--- config.mk ---
export PLATFORM = ihp-sg13g2
export DESIGN_NAME = hit_pulse_gen
export DESIGN_NICKNAME = d
export VERILOG_FILES = /design/src/rtl/hit_pulse_gen.sv
export SDC_FILE = /design/constraint.sdc
export NUM_CORES = 1
export LEC_CHECK = 0
export BUFFER_PORTS_ARGS = -buffer_cell sg13g2_buf_2
export CAP_MARGIN = 20
export CORE_MARGIN = 22
export CORE_UTILIZATION = 40
export CTS_BUF_LIST = sg13g2_buf_8 sg13g2_buf_16
export DETAILED_ROUTE_END_ITERATION = 8
export GPL_ROUTABILITY_DRIVEN = 0
export GPL_TIMING_DRIVEN = 0
export PLACE_DENSITY = 0.63
export SLEW_MARGIN = 5
export SYNTH_ARGS = -nofsm -noshare
export SYNTH_HDL_FRONTEND = slang
export SYNTH_SLANG_ARGS = --single-unit
--- constraint.sdc ---
create_clock -name clk_sys -period 3.95 [get_ports clk_sys]
set_input_delay 0.395 -clock clk_sys [delete_from_list [all_inputs] [get_ports clk_sys]]
set_output_delay 0.395 -clock clk_sys [all_outputs]
set_load 0.005 [all_outputs]
--- src/rtl/hit_pulse_gen.sv ---
// Trapezoidal test-pulse source feeding the hit detector sample stream; one sample every cfg_div+1 clocks,
// first sample cfg_div+1 clocks after start is accepted; no backpressure, cfg_en low aborts on the next edge.
module hit_pulse_gen #(
  parameter int DW = 16,
  parameter int GW = 32
) (
  input  logic          clk_sys,
  input  logic          rst_n,
  input  logic          cfg_en,
  input  logic          start,
  input  logic [15:0]   cfg_div,
  input  logic [DW-1:0] cfg_base,
  input  logic [DW-1:0] cfg_amp,
  input  logic [DW-1:0] cfg_step,
  input  logic [15:0]   cfg_top,
  input  logic [GW-1:0] cfg_gap,
  input  logic [15:0]   cfg_num,
  output logic [DW-1:0] sm_data,
  output logic          sm_vld,
  output logic          stu_busy,
  output logic [15:0]   stu_pulse_cnt,
  output logic          done
);

  localparam logic [2:0] S_IDLE = 3'd0;
  localparam logic [2:0] S_RISE = 3'd1;
  localparam logic [2:0] S_TOP  = 3'd2;
  localparam logic [2:0] S_FALL = 3'd3;
  localparam logic [2:0] S_GAP  = 3'd4;
  localparam logic [2:0] S_DONE = 3'd5;

  logic [2:0]    state_q, state_d;
  logic [15:0]   cnt_div_q, cnt_div_d;
  logic [15:0]   div_q, div_d;
  logic [DW-1:0] base_q, base_d;
  logic [DW-1:0] peak_q, peak_d;
  logic [DW-1:0] step_q, step_d;
  logic [15:0]   top_q, top_d;
  logic [GW-1:0] gap_q, gap_d;
  logic [15:0]   num_q, num_d;
  logic [DW-1:0] level_q, level_d;
  logic [15:0]   cnt_top_q, cnt_top_d;
  logic [GW-1:0] cnt_gap_q, cnt_gap_d;
  logic [15:0]   pulse_cnt_q, pulse_cnt_d;
  logic [DW-1:0] sm_data_q, sm_data_d;
  logic          sm_vld_q, sm_vld_d;
  logic          done_q, done_d;

  logic          strobe;
  logic [DW:0]   sum_bp;
  logic [DW:0]   sum_r;
  logic [DW:0]   diff_f;
  logic [DW-1:0] rise_n;
  logic [DW-1:0] fall_n;

  assign strobe = (state_q != S_IDLE) && (cnt_div_q == div_q);

  // Sums carry one extra bit so saturation is decided before any wrap.
  assign sum_bp = {1'b0, cfg_base} + {1'b0, cfg_amp};
  assign sum_r  = {1'b0, level_q} + {1'b0, step_q};
  assign diff_f = {1'b0, level_q} - {1'b0, step_q};
  assign rise_n = (sum_r > {1'b0, peak_q}) ? peak_q : sum_r[DW-1:0];
  assign fall_n = (diff_f[DW] || (diff_f[DW-1:0] < base_q)) ? base_q : diff_f[DW-1:0];

  always_comb begin
    state_d     = state_q;
    cnt_div_d   = cnt_div_q;
    div_d       = div_q;
    base_d      = base_q;
    peak_d      = peak_q;
    step_d      = step_q;
    top_d       = top_q;
    gap_d       = gap_q;
    num_d       = num_q;
    level_d     = level_q;
    cnt_top_d   = cnt_top_q;
    cnt_gap_d   = cnt_gap_q;
    pulse_cnt_d = pulse_cnt_q;
    sm_data_d   = sm_data_q;
    sm_vld_d    = 1'b0;
    done_d      = 1'b0;

    if (state_q == S_IDLE) begin
      if (start && cfg_en) begin
        div_d       = cfg_div;
        base_d      = cfg_base;
        peak_d      = sum_bp[DW] ? {DW{1'b1}} : sum_bp[DW-1:0];
        step_d      = (cfg_step != '0) ? cfg_step :
                      ((cfg_amp != '0) ? cfg_amp : DW'(1));
        top_d       = cfg_top;
        gap_d       = cfg_gap;
        num_d       = cfg_num;
        level_d     = cfg_base;
        pulse_cnt_d = '0;
        cnt_div_d   = '0;
        cnt_top_d   = '0;
        cnt_gap_d   = '0;
        state_d     = S_RISE;
      end
    end else if (!cfg_en) begin
      // Abort takes priority over a coincident strobe: no sample, no done.
      state_d = S_IDLE;
    end else begin
      cnt_div_d = strobe ? 16'd0 : cnt_div_q + 16'd1;
      case (state_q)
        S_RISE: begin
          if (strobe) begin
            level_d   = rise_n;
            sm_data_d = rise_n;
            sm_vld_d  = 1'b1;
            if (rise_n == peak_q) begin
              cnt_top_d = '0;
              state_d   = (top_q == 16'd0) ? S_FALL : S_TOP;
            end
          end
        end
        S_TOP: begin
          if (strobe) begin
            sm_data_d = peak_q;
            sm_vld_d  = 1'b1;
            cnt_top_d = cnt_top_q + 16'd1;
            if (cnt_top_q + 16'd1 == top_q) begin
              state_d = S_FALL;
            end
          end
        end
        S_FALL: begin
          if (strobe) begin
            level_d   = fall_n;
            sm_data_d = fall_n;
            sm_vld_d  = 1'b1;
            if (fall_n == base_q) begin
              pulse_cnt_d = pulse_cnt_q + 16'd1;
              cnt_gap_d   = '0;
              if ((num_q != 16'd0) && (pulse_cnt_q + 16'd1 == num_q)) begin
                state_d = S_DONE;
              end else if (gap_q == '0) begin
                state_d = S_RISE;
              end else begin
                state_d = S_GAP;
              end
            end
          end
        end
        S_GAP: begin
          if (strobe) begin
            sm_data_d = base_q;
            sm_vld_d  = 1'b1;
            if (cnt_gap_q + GW'(1) == gap_q) begin
              cnt_gap_d = '0;
              state_d   = S_RISE;
            end else begin
              cnt_gap_d = cnt_gap_q + GW'(1);
            end
          end
        end
        S_DONE: begin
          done_d  = 1'b1;
          state_d = S_IDLE;
        end
        default: state_d = S_IDLE;
      endcase
    end
  end

  always_ff @(posedge clk_sys or negedge rst_n) begin
    if (!rst_n) begin
      state_q     <= S_IDLE;
      cnt_div_q   <= '0;
      div_q       <= '0;
      base_q      <= '0;
      peak_q      <= '0;
      step_q      <= '0;
      top_q       <= '0;
      gap_q       <= '0;
      num_q       <= '0;
      level_q     <= '0;
      cnt_top_q   <= '0;
      cnt_gap_q   <= '0;
      pulse_cnt_q <= '0;
      sm_data_q   <= '0;
      sm_vld_q    <= 1'b0;
      done_q      <= 1'b0;
    end else begin
      state_q     <= state_d;
      cnt_div_q   <= cnt_div_d;
      div_q       <= div_d;
      base_q      <= base_d;
      peak_q      <= peak_d;
      step_q      <= step_d;
      top_q       <= top_d;
      gap_q       <= gap_d;
      num_q       <= num_d;
      level_q     <= level_d;
      cnt_top_q   <= cnt_top_d;
      cnt_gap_q   <= cnt_gap_d;
      pulse_cnt_q <= pulse_cnt_d;
      sm_data_q   <= sm_data_d;
      sm_vld_q    <= sm_vld_d;
      done_q      <= done_d;
    end
  end

  assign sm_data       = sm_data_q;
  assign sm_vld        = sm_vld_q;
  assign done          = done_q;
  assign stu_pulse_cnt = pulse_cnt_q;
  // done is registered one clock after S_DONE; busy covers that clock so it drops right after done.
  assign stu_busy      = (state_q != S_IDLE) || done_q;

endmodule

Word-level counts from Yosys, hierarchy flattened
Index checks and enable logic that the tools add are counted.
{"block": "op_classes", "n_bitwise": 1, "reduce_logical": 29, "eq_ne": 30, "add_sub_neg": 7, "muxes": 59, "magnitude_cmp": 2}
{"operator": "16-bit 2-to-1 mux", "count": 26}
{"operator": "32-bit 2-to-1 mux", "count": 7}
{"operator": "16-bit equality test", "count": 5}
{"operator": "16-bit case mux with 2 select lines", "count": 2}
{"operator": "16-bit case mux with 4 select lines", "count": 1}
{"operator": "32-bit case mux with 2 select lines", "count": 1}
{"operator": "16-bit by 1-bit adder with 16-bit output (second input constant)", "count": 3}
{"operator": "16-bit nonzero test", "count": 3}
{"operator": "3-bit 2-to-1 mux", "count": 13}
{"operator": "16-bit by 16-bit adder with 17-bit output", "count": 2}
{"operator": "32-bit by 1-bit adder with 32-bit output (second input constant)", "count": 1}
{"operator": "32-bit equality test", "count": 1}
{"operator": "32-bit logical NOT", "count": 1}
{"operator": "4-bit != test (second input constant)", "count": 8}
{"operator": "3-bit != test (second input constant)", "count": 6}
{"operator": "17-bit by 16-bit > comparator with 1-bit output", "count": 1}
{"operator": "16-bit by 16-bit subtractor with 17-bit output", "count": 1}
{"operator": "16-bit logical NOT", "count": 1}
{"operator": "16-bit less-than comparator", "count": 1}
{"operator": "3-bit case mux with 4 select lines", "count": 1}
{"operator": "6-bit AND reduction", "count": 2}
{"operator": "3-bit nonzero test", "count": 4}
{"operator": "5-bit AND reduction", "count": 2}
{"operator": "9-bit AND reduction", "count": 1}
{"operator": "15 further kinds", "count": 34}
{"block": "totals", "input_bits": 132, "regBits": 245}

Depth between registers and ports, before layout
Gate-level depths: netlist (run 1).
{"block": "depth", "ltp_word": 10, "depth_mapped": 23}

Worst setup path after synthesis (run 1)
Ideal clock, no wire load.
{"block": "synth_path", "kind": "register to register", "start": "register level_q[0]", "end": "register pulse_cnt_q[9], in the netlist stu_pulse_cnt[9]", "t_arrival_ns": 2.645, "stages_incl_launch_ff": 22, "slack_ns": 1.187, "required_ns": 3.832, "path_cell_list": "dfrbpq_1 -> buf_8 -> nand2b_2 -> a221oi_1 -> or4_1 -> buf_8 -> a221oi_1 -> buf_2 -> a221oi_1 -> buf_1 -> mux2_1 -> a21o_1 -> a221oi_1 -> and2_1 -> a221oi_1 -> a221oi_1 -> buf_2 -> and3_2 -> buf_8 -> buf_16 -> nand3_1 -> mux2_1"}
{"block": "synth_via", "elab_chain_len": 7}
{"item": "from (decl)", "line_no": "41", "source": "logic [DW-1:0] level_q, level_d;"}
{"item": "from (signal assigned)", "line_no": "194", "source": "level_q <= level_d;"}
{"item": "16-bit by 16-bit subtractor with 17-bit output (*)", "line_no": "61", "source": "assign diff_f = {1'b0, level_q} - {1'b0, step_q};"}
{"item": "16-bit less-than comparator", "line_no": "63", "source": "assign fall_n = (diff_f[DW] || (diff_f[DW-1:0] < base_q)) ? base_q : diff_f[DW-1:0];"}
{"item": "1-bit logical OR", "line_no": "63"}
{"item": "16-bit 2-to-1 mux (*)", "line_no": "63"}
{"item": "16-bit equality test (*)", "line_no": "132", "source": "if (fall_n == base_q) begin"}
{"item": "2-bit nonzero test (no line) (*)"}
{"item": "5-bit AND reduction (no line) (*)"}
{"item": "to (signal assigned)", "line_no": "197", "source": "pulse_cnt_q <= pulse_cnt_d;"}
{"item": "to (decl)", "line_no": "44", "source": "logic [15:0] pulse_cnt_q, pulse_cnt_d;"}
Mark *: on every way between the ends. The rest lies on a longest branch, timed or not.
A chain may end at the register's enable or synchronous reset.

Final worst setup path (run 1)
{"block": "layout_path", "start": "register step_q[2]", "end": "register level_q[1]"}
{"block": "layout_via", "elab_chain_len": 8, "elab_cells_between_ends": 12}
{"item": "from (decl)", "line_no": "37", "source": "logic [DW-1:0] step_q, step_d;"}
{"item": "from (signal assigned)", "line_no": "190", "source": "step_q <= step_d;"}
{"item": "16-bit by 16-bit subtractor with 17-bit output", "line_no": "61"}
{"item": "16-bit less-than comparator", "line_no": "63"}
{"item": "1-bit logical OR", "line_no": "63"}
{"item": "16-bit 2-to-1 mux", "line_no": "63"}
{"item": "16-bit 2-to-1 mux", "line_no": "128", "source": "if (strobe) begin"}
{"item": "16-bit case mux with 2 select lines (*)", "line_no": "105", "source": "case (state_q)"}
{"item": "16-bit 2-to-1 mux (*)", "line_no": "100", "source": "end else if (!cfg_en) begin"}
{"item": "16-bit 2-to-1 mux (*)", "line_no": "83", "source": "if (state_q == S_IDLE) begin"}
Mark *: on every way between the ends. The rest lies on a longest branch, timed or not. The select of a mux whose other input is x is not followed.

==> results by group, run 1 <==
Status
  • Outcome: completed

Yosys
  • Synth unique cells: 36
  • Xor/xnor share of the synthesized area: 0.0678
  • Synth Register Bits: 245
  • Yosys synthesis warning count: 1
  • Syn avg cell area: between 10 and 15 µm²
  • Mux contribution to synthesized area: 0.0600
  • Main combinational cell family by area after synthesis: simple AND/OR/NAND/NOR gates
  • Simple-Gate Fraction of Synth Area: 0.260
  • Sequential area share after synthesis: 0.348
  • Yosys top cell by area: dfrbpq_1
  • Syn Std Cell Area: roughly 34000 µm²
  • Most used DFF post-synth: dfrbpq_1
  • Synth top cells by count: buf_1, dfrbpq_1, nand2_1, o21ai_1, nor2_1
  • Post-Synthesis Net Count: about 2600
  • Compound-cell area share of the yosys netlist: 0.160
  • Top cells by area, synth: dfrbpq_1, mux2_1, buf_1
  • Yosys top cell area share: 0.348
  • Cell with the most instances after synthesis: buf_1
  • Instance count of the mapped netlist: about 2500

Setup path
  • Worst path arrival time: 3.83 ns
  • WP data required: about 4.1 ns
  • Slowest-stage cell, CP: buf_1
  • R2r endpoint: level_q[1]
  • Nature of the critical path startpoint: flip-flop
  • CP dominant cell by count: buf_4
  • CP delay by family, top: buffers and inverters
  • R2r startpoint: step_q[2]
  • Worst Setup Path Type: reg2reg
  • Worst Path Max Fanout: 8
  • Slowest Stage Delay on Critical Path: between 0.2 and 0.25 ns
  • Reg2reg setup slack: roughly 0.24 ns
  • Buf/Inv on CP: 12
  • CP endpoint kind: flip-flop
  • R2r worst-path depth: 26

Timing
  • Max-fanout violation count: 0
  • Final Hold Vio Count: 0
  • Worst hold margin: between 0.3 and 0.4 ns
  • # setup viols final: 0
  • Period utilisation layout: 0.940
  • Max-slew violations: 0
  • Tmin final: 3.71 ns
  • Max Freq: roughly 0.27 GHz
  • Slew HR: 0.736
  • Worst-Margin Slew: 0.662 ns
  • Clk_skew: between 0.008 and 0.009 ns

GRT
  • Largest net degree at the start of global routing: 9
  • Total gr overflow: 0
  • Antenna violations before repair: 0
  • Tot GR Track Use: 0.107
  • Number of global-route vias before repair: around 19000
  • First-pass GRT wire length: between 100 and 150 mm

CTS
  • Root buf cell: buf_16
  • Total CTS buffers: 40
  • Deepest clock path buffer count: 3
  • Sink Count: between 200 and 250
  • Clock-pin slew on the worst setup and hold paths: 0.02 ns
  • Clk Latency, worst-skew pair: between 0.2 and 0.3 ns
  • # H-tree levels: 3
  • TritonCTS clock tree: done

Routing
  • Final ANT Viol Nets: 0
  • DRC viols: 0
  • Metal4 WL: roughly 6.6 mm
  • First DRT Iteration DRCs: approximately 1400
  • Vias: 19300
  • WL Metal3: 43.3 mm
  • Final Routed Wirelength: roughly 96 mm
  • Drt pass-1 iters: 5
  • Top Layer Used: Metal5
  • DR WL/cell: roughly 34 µm
  • Vias/cell: between 6 and 7
  • Wl on Metal2: between 40 and 50 mm

Die
  • Ports: around 170
  • Initial core utilization: 0.404
  • Core box area: around 85000 µm²
  • Num tapcells: 0
  • Die Y-Extent: ~340 µm
  • Total die area: roughly 110000 µm²
  • Die Wd: around 340 µm
  • Row count: 77

Flow run
  • Max_cap viols: 0

Layout
  • Area grow syn2layout: 12.3%
  • Post-layout instance area: around 39000 µm²
  • # diodes: 0
  • NumNets Final: 2971
  • Fill count: 5244
  • Share of layout cells above drive strength 1: 0.0979

Hold path
  • WHS Path Cells: 2
  • Type of the most critical hold path: reg2reg
  • Hold endpoint: cnt_gap_q[31]
  • Hold_sp: cnt_gap_q[31]

Power and ir drop
  • VDD IR-drop max: between 10000 and 15000 µV
  • Lkg Pwr: 3110 nW
  • Pwr/cell area: around 370 nW/µm²

Placement
  • Placed cell area: roughly 37000 µm²
  • DPL Wire Length: 77.1 mm
  • PortBufs: 135
## metrics by stage
stage	cells	setup TNS (ns)	setup WS, ns	power, mW	utilization
2_1_floorplan	2509	0	1.19	9.69	-
3_3_place_gp	2644	0	0.0471	11.4	0.418
3_5_place_dp	2790	-2.45	-0.218	11.7	0.430
4_1_cts	2835	0	0.0794	14.1	0.453
5_1_grt	2840	-0.00372	-0.00372	15.0	0.453
6_report	2840	0	0.238	14.3	0.453
## state kept, by name, summed over array words and instances, names as in the netlist
name and count:
sm_vld 1, num_q 16, div_q 16, cnt_top_q 16
level_q 16, base_q 16, cnt_div_q 16, peak_q 16
state_q 3, stu_pulse_cnt 16, step_q 16, top_q 16
gap_q 32, sm_data 16, cnt_gap_q 32, done 1
## kinds of logic after synthesis
family / count (synthesis)
XOR/XNOR: 161
AO/OA/AOI/OAI: 547
AND/OR/NAND/NOR: 996
buffers and inverters: 446
flip-flops: 245
multiplexers: 114
## cell type report
cell class / count / area [µm²] / area share
buffer: 338 / 2970 / 0.0767
clock buffer: 41 / 1860 / 0.0481
clock inverter: 2 / 12.7 / 0.000328
inverter: 108 / 588 / 0.0152
multi-input combinational: 1818 / 18900 / 0.489
sequential: 245 / 12000 / 0.310
timing repair buffer: 288 / 2360 / 0.0610
## tightest hold or removal path, stage by stage (launching register included)
cell and delay [ns]:
dfrbpq_1 0.19, a21oi_1 0.05, a21oi_1 0.03
## cell usage in the layout, fill, tap and decap left out, types with 87 or more instances in the layout
cell type and n:
mux2_1 114, nand2_1 215, nor2_1 188, buf_1 403, nor3_1 87, xnor2_1 112
o21ai_1 202, dfrbpq_1 245, inv_1 109, a21oi_1 175, buf_2 186
## power breakdown
| part | total (mW) | internal [mW] | switching [mW] |
|---|---|---|---|
| Sequential | 4.69 | 4.37 | 0.310 |
| Clock | 2.33 | 1.51 | 0.817 |
| Combinational | 7.29 | 2.98 | 4.31 |
## how the worst max path moves through the flow
stage                    start          endpoint  slack, ns  cells past startpoint
detailed placement   step_q[2]        level_q[0]      -0.22                     22
global placement         rst_n         gap_q[18]       0.05                      1
finish               step_q[2]        level_q[1]       0.24                     26
global route        level_q[1]     cnt_gap_q[30]     -0.004                     24
floorplan           level_q[0]  stu_pulse_cnt[9]       1.19                     21
CTS                 level_q[1]      cnt_gap_q[9]       0.08                     23
## routing by layer
metal,GRT usage,vias to the layer above
Metal4,0.00881,12
Metal5,0,-
Metal1,-,9425
Metal3,0.176,850
Metal2,0.254,8989
## repair_timing
item / CTS / global route
resized for setup: 0 / 5
setup endpoints to repair: 24 / 57
setup buffers: 2 / 5
pin swaps: 1 / 5
gates cloned: 0 / 0
hold buffers: 0 / 0
Power figures use the tool's default switching activity.
==> run 2, diff against run 1 <==
--- a/config.mk
+++ b/config.mk
@@ -8,12 +8,12 @@
 export BUFFER_PORTS_ARGS = -buffer_cell sg13g2_buf_2
 export CAP_MARGIN = 20
 export CORE_MARGIN = 22
-export CORE_UTILIZATION = 40
+export CORE_UTILIZATION = 46
 export CTS_BUF_LIST = sg13g2_buf_8 sg13g2_buf_16
 export DETAILED_ROUTE_END_ITERATION = 8
 export GPL_ROUTABILITY_DRIVEN = 0
 export GPL_TIMING_DRIVEN = 0
-export PLACE_DENSITY = 0.63
+export PLACE_DENSITY = 0.7
 export SLEW_MARGIN = 5
 export SYNTH_ARGS = -nofsm -noshare
 export SYNTH_HDL_FRONTEND = slang
==> run 2 against run 1 <==
Compared with the run above: worst hold slack got worse by 0.027 ns; flip-flop and latch count stayed put; clock skew rose by 0.0056 ns; non-clock buffer count grew 1; via count grew 1.5%; fmax down 0.47%; sequential share of layout area grew 0.15 points; global-route usage up 1.0 points; first-iteration DRC count increased by 6.2%; power is 1.4% lower; critical endpoint is now level_q[5]; largest cell class unchanged; highest routed layer unchanged.
==> results by group, run 2 (synthesis gave the netlist of run 1 again) <==
Status
  • Outcome: completed

Setup path
  • Crit path to: level_q[5]
  • Slowest-stage cell, CP: buf_1
  • Worst Path Max Fanout: 8
  • Reg2reg setup slack: approximately 0.22 ns
  • Nature of the critical path startpoint: flip-flop
  • Worst path arrival time: about 3.9 ns
  • Worst path depth: 26
  • R2r endpoint: level_q[5]
  • R2r worst-path depth: 26
  • Worst Setup Path Type: reg2reg
  • CP delay by family, top: buffers and inverters
  • R2r startpoint: step_q[1]
  • CP Launch Point: step_q[1]
  • CP endpoint kind: flip-flop
  • WP data required: between 4 and 5 ns
  • Slowest Stage Delay on Critical Path: roughly 0.23 ns
  • Buf/Inv on CP: 12

GRT
  • Antenna violations before repair: 0
  • Number of global-route vias before repair: between 15000 and 20000
  • Total gr overflow: 0
  • Tot GR Track Use: 0.118
  • Largest net degree at the start of global routing: 9
  • First-pass GRT wire length: 139 mm

Routing
  • Vias: 19600
  • First DRT Iteration DRCs: roughly 1400
  • Final Routed Wirelength: between 90 and 100 mm
  • Vias/cell: just under 7
  • Wl on Metal2: ~44 mm
  • Drt pass-1 iters: 5
  • Metal4 WL: 7.28 mm
  • DRC viols: 0
  • WL Metal3: 42.0 mm
  • Final ANT Viol Nets: 0
  • DR WL/cell: 32.9 µm

Placement
  • DP Cell Count: 2790
  • DPL Wire Length: roughly 76 mm
  • PortBufs: about 140

Timing
  • Max-fanout violation count: 0
  • Final Hold Vio Count: 0
  • RSZ-0062 raised after global routing: no
  • Period utilisation layout: 0.944
  • # setup viols final: 0
  • Max-slew violations: 0
  • Clk_skew: approximately 0.014 ns
  • Worst hold margin: about 0.27 ns
  • Worst-Margin Slew: about 0.57 ns
  • Slew HR: 0.773
  • Tmin final: about 3.7 ns
  • Max Freq: around 0.27 GHz

Power and ir drop
  • Int Power: 8.71 mW
  • Comb power frac: 0.516
  • Pwr/cell area: about 370 nW/µm²
  • Sw frac: 0.382
  • Clock power frac: 0.152
  • VDD IR-drop max: between 10000 and 15000 µV
  • Register share of total power: 0.332
  • Lkg Pwr: about 2500 nW
  • Sw Pwr: between 5 and 6 mW

CTS
  • Clk Latency, worst-skew pair: ~0.32 ns
  • Sink Count: 245
  • TritonCTS clock tree: done
  • # H-tree levels: 3
  • Deepest clock path buffer count: 3
  • Root buf cell: buf_8
  • Total CTS buffers: 40
  • Clock-pin slew on the worst setup and hold paths: roughly 0.030 ns

Die
  • Core box area: approximately 74000 µm²
  • Die Y-Extent: about 320 µm
  • Num tapcells: 0
  • Total die area: 101000 µm²
  • Row count: slightly above 70
  • Die Wd: about 320 µm
  • Ports: between 150 and 200
  • Initial core utilization: 0.463

Layout
  • Post-Layout Cell Count: around 2800
  • NumNets Final: slightly below 3000
  • Share of layout cells above drive strength 1: 0.0968
  • Area grow syn2layout: 11.7%
  • Commonest cells after routing, fill and taps aside: buf_1, dfrbpq_1, nand2_1
  • Commonest non-fill, non-tap cell in the layout: buf_1
  • Top flop regs: cnt_gap_q x32, gap_q x32
  • # diodes: 0

Hold path
  • Type of the most critical hold path: in2reg

Flow run
  • Max_cap viols: 0
-- run 2: cell types whose count changed in the layout (fill, tap and decap cells not counted), sizes merged --
| cell | change |
|---|---|
| inv | -2 |
| buf | +2 |
-- run 2: stage by stage --
stage	setup WS [ns]	setup TNS, ns	utilization	total power [mW]	area (µm²)
finish	0.220	0	0.517	14.1	38500
global route	0.0497	0	0.517	14.8	38500
global placement	0.172	0	0.479	11.3	35700
detailed placement	-0.0400	-0.0596	0.493	11.7	36700
floorplan	1.19	0	-	9.69	34500
CTS	0.0897	0	0.516	13.9	38400
-- run 2: worst min-delay path by stage --
stage	slack [ns]	to	startpoint	cells past startpoint
after detailed placement	0.30	cnt_gap_q[31]	cnt_gap_q[31]	2
final	0.27	div_q[3]	cfg_div[3]	2
after floorplan	0.27	cnt_gap_q[30]	cnt_gap_q[30]	2
after global placement	0.29	cnt_gap_q[30]	cnt_gap_q[30]	2
after CTS	0.23	num_q[6]	cfg_num[6]	2
after global routing	0.22	num_q[6]	cfg_num[6]	2
-- run 2: timing repair --
item | CTS | global route
pin swaps | 1 | 3
gates resized for setup | 0 | 2
setup buffers | 1 | 7
hold buffers | 0 | 0
setup endpoints to repair | 5 | 50
-- run 2: power by group through the flow --
stage               Sequential, mW  Combinational [mW]  Clock (mW)
floorplan                     4.59                5.11           0
global placement              4.74                6.54           0
detailed placement            4.72                6.97           0
CTS                           4.69                7.02        2.15
global route                  4.74                7.83        2.25
finish                        4.69                7.27        2.14
-- run 2: layout make-up --
cell class,count,area [µm²]
multi-input cells,1818,18900
clock buffers,42,1690
fillers,4312,36000
plain buffers,338,2970
flip-flops and latches,245,12000
inverters,108,588
repair buffers,289,2360
-- run 2: metal layers --
layer / up-vias / global-route usage / part of all wire
Metal1: 9413 / - / -
Metal2: 9077 / 0.282 / 0.47
Metal3: 1035 / 0.191 / 0.45
Metal4: 31 / 0.00772 / 0.078
Metal5: - / 0.000101 / 0.0034
==> run 3, diff against run 2 <==
--- a/config.mk
+++ b/config.mk
@@ -8,12 +8,12 @@
 export BUFFER_PORTS_ARGS = -buffer_cell sg13g2_buf_2
 export CAP_MARGIN = 20
 export CORE_MARGIN = 22
-export CORE_UTILIZATION = 46
+export CORE_UTILIZATION = 61
 export CTS_BUF_LIST = sg13g2_buf_8 sg13g2_buf_16
 export DETAILED_ROUTE_END_ITERATION = 8
 export GPL_ROUTABILITY_DRIVEN = 0
 export GPL_TIMING_DRIVEN = 0
-export PLACE_DENSITY = 0.7
+export PLACE_DENSITY = 0.88
 export SLEW_MARGIN = 5
 export SYNTH_ARGS = -nofsm -noshare
 export SYNTH_HDL_FRONTEND = slang
==> run 3 against run 2 <==
Compared with the run above: combinational power barely moved; register-to-register slack got worse by 0.08 ns; core utilization rose by 17 points; routed wire length fell by 1.9%; clock-buffer cell count did not move; sequential power barely moved; power fell by 0.21%; worst setup slack got worse by 0.083 ns; largest power group unchanged.
==> results by group, run 3 (synthesis gave the netlist of run 1 again) <==
CTS
  • Root buf cell: buf_8
  • Clock-pin slew on the worst setup and hold paths: ~0.030 ns
  • TritonCTS clock tree: done
  • Total CTS buffers: 40
  • Clk Latency, worst-skew pair: ~0.3 ns
  • Sink Count: ~250
  • # H-tree levels: 3
  • Post-CTS Hold Buffers: 0
  • Deepest clock path buffer count: 3

Power and ir drop
  • Lkg Pwr: roughly 1300 nW
  • Sw frac: 0.383
  • Comb power frac: 0.516
  • Int Power: 8.69 mW
  • Clock power frac: 0.151
  • VDD IR-drop max: between 9000 and 10000 µV
  • Register share of total power: 0.333
  • Sw Pwr: between 5 and 6 mW
  • Pwr/cell area: between 300 and 400 nW/µm²

Setup path
  • WP data required: a little over 4 ns
  • CP endpoint kind: flip-flop
  • Worst path arrival time: 3.98 ns
  • Worst Setup Path Type: reg2reg
  • Worst Path Max Fanout: 8
  • Nature of the critical path startpoint: flip-flop

Layout
  • Fill count: 2626
  • NumNets Final: 2968
  • Final Util: 0.691
  • Share of layout cells above drive strength 1: 0.0970
  • Post-layout instance area: approximately 38000 µm²
  • Commonest non-fill, non-tap cell in the layout: buf_1
  • # diodes: 0
  • Top flop regs: cnt_gap_q x32, gap_q x32
  • Commonest cells after routing, fill and taps aside: buf_1, dfrbpq_1, nand2_1
  • Post-Layout Cell Count: around 2800
  • Register area: around 12000 µm²
  • Multi-input gate area: 18900 µm²
  • Area grow syn2layout: 11.7%

Die
  • Die Y-Extent: roughly 280 µm
  • Total die area: 79300 µm²
  • Row count: 62
  • Num tapcells: 0
  • Ports: about 170
  • Die Wd: ~280 µm
  • Core box area: around 56000 µm²
  • Initial core utilization: 0.619

Routing
  • Drt pass-1 iters: 5
  • DRC viols: 0
  • Final ANT Viol Nets: 0
  • First DRT Iteration DRCs: between 1500 and 2000
  • Final Routed Wirelength: roughly 90 mm
  • Vias: 20100
  • Vias/cell: ~7.1
  • DR WL/cell: roughly 32 µm

Timing
  • Period utilisation layout: 0.965
  • Slew HR: 0.742
  • # setup viols final: 0
  • Max-slew violations: 0
  • Worst hold margin: between 0.2 and 0.3 ns
  • RSZ-0062 raised after global routing: no
  • Tmin final: around 3.8 ns
  • Clk_skew: between 0.008 and 0.009 ns
  • Final Hold Vio Count: 0
  • Max-fanout violation count: 0
  • Max Freq: between 0.2 and 0.3 GHz
  • Worst-Margin Slew: around 0.65 ns

Placement
  • Placed cell area: about 37000 µm²
  • DPL Wire Length: 73.7 mm
  • PortBufs: between 100 and 150
  • DP Cell Count: ~2800

Status
  • Outcome: completed

GRT
  • Tot GR Track Use: 0.147
  • Total gr overflow: 0
  • Number of global-route vias before repair: about 19000
  • Largest net degree at the start of global routing: 9
  • First-pass GRT wire length: between 100 and 150 mm
  • Antenna violations before repair: 0

Hold path
  • Type of the most critical hold path: in2reg

Flow run
  • Max_cap viols: 0
-- run 3: changes by cell type in the layout (fill, tap and decap cells not counted) --
cell / before / now
buf_2: 184 / 183
nor4_1: 61 / 60
nor4_2: 7 / 8
buf_1: 407 / 404
-- run 3: final timing paths --
kind | start | slack (ns) | endpoint | depth (start not counted)
max in group asynchronous | rst_n | 2.40 | cnt_div_q[14] | 6
setup reg to reg | step_q[2] | 0.14 | sm_data[4] | 24
min in group asynchronous | rst_n | 0.58 | sm_data[8] | 2
setup / recovery | step_q[2] | 0.14 | sm_data[4] | 24
hold / removal | cfg_num[14] | 0.27 | num_q[14] | 3
hold reg to reg | cnt_gap_q[31] | 0.30 | cnt_gap_q[31] | 2
-- run 3: final cells by class --
cell class              instances  share of cell area
plain buffers                 338              0.0771
clock buffers                  42              0.0438
multi-input cells            1818               0.492
inverters                     108              0.0153
repair buffers                285              0.0604
flip-flops and latches        245               0.312
-- run 3: power groups by stage --
stage | combinational (mW) | sequential [mW] | clock, mW
after floorplan | 5.11 | 4.59 | 0
after global placement | 6.35 | 4.71 | 0
after detailed placement | 6.87 | 4.70 | 0
after CTS | 6.95 | 4.68 | 2.12
after global routing | 7.70 | 4.73 | 2.21
final | 7.26 | 4.68 | 2.13
-- run 3: stage by stage --
stage | setup TNS [ns] | worst slack [ns] | total power [mW]
2_1_floorplan | 0 | 1.19 | 9.69
3_3_place_gp | 0 | 0.248 | 11.1
3_5_place_dp | -0.235 | -0.0528 | 11.6
4_1_cts | 0 | 0.0705 | 13.7
5_1_grt | 0 | 0.00450 | 14.6
6_report | 0 | 0.137 | 14.1
-- run 3: what timing repair did --
action | in CTS | in global routing
resized for setup | 1 | 4
endpoints found under the setup margin | 9 | 12
pin swaps | 1 | 2
setup buffers | 1 | 2
gates cloned | 0 | 0
-- run 3: metal layers --
| metal | track usage | routed length (µm) | up-vias |
|---|---|---|---|
| Metal1 | - | - | 9390 |
| Metal2 | 0.345 | 40000 | 9195 |
| Metal3 | 0.235 | 41100 | 1449 |
| Metal4 | 0.0188 | 9960 | 71 |
| Metal5 | 0.000514 | 612 | - |
-- run 3: worst max-delay path, stage by stage (launching register included) --
cell and delay, ns:
dfrbpq_1 0.21, buf_4 0.12, buf_1 0.16, nor2_1 0.10, or4_1 0.21, buf_4 0.10
a21o_1 0.11, buf_4 0.08, a221oi_1 0.12, buf_2 0.13, nor2_1 0.05, xnor2_1 0.19
xnor2_1 0.21, nand4_1 0.27, nor4_2 0.21, a221oi_1 0.11, buf_2 0.12, o21ai_1 0.11
buf_4 0.14, buf_2 0.17, buf_4 0.16, buf_2 0.19, or3_1 0.16, nand2_1 0.09
o21ai_1 0.13
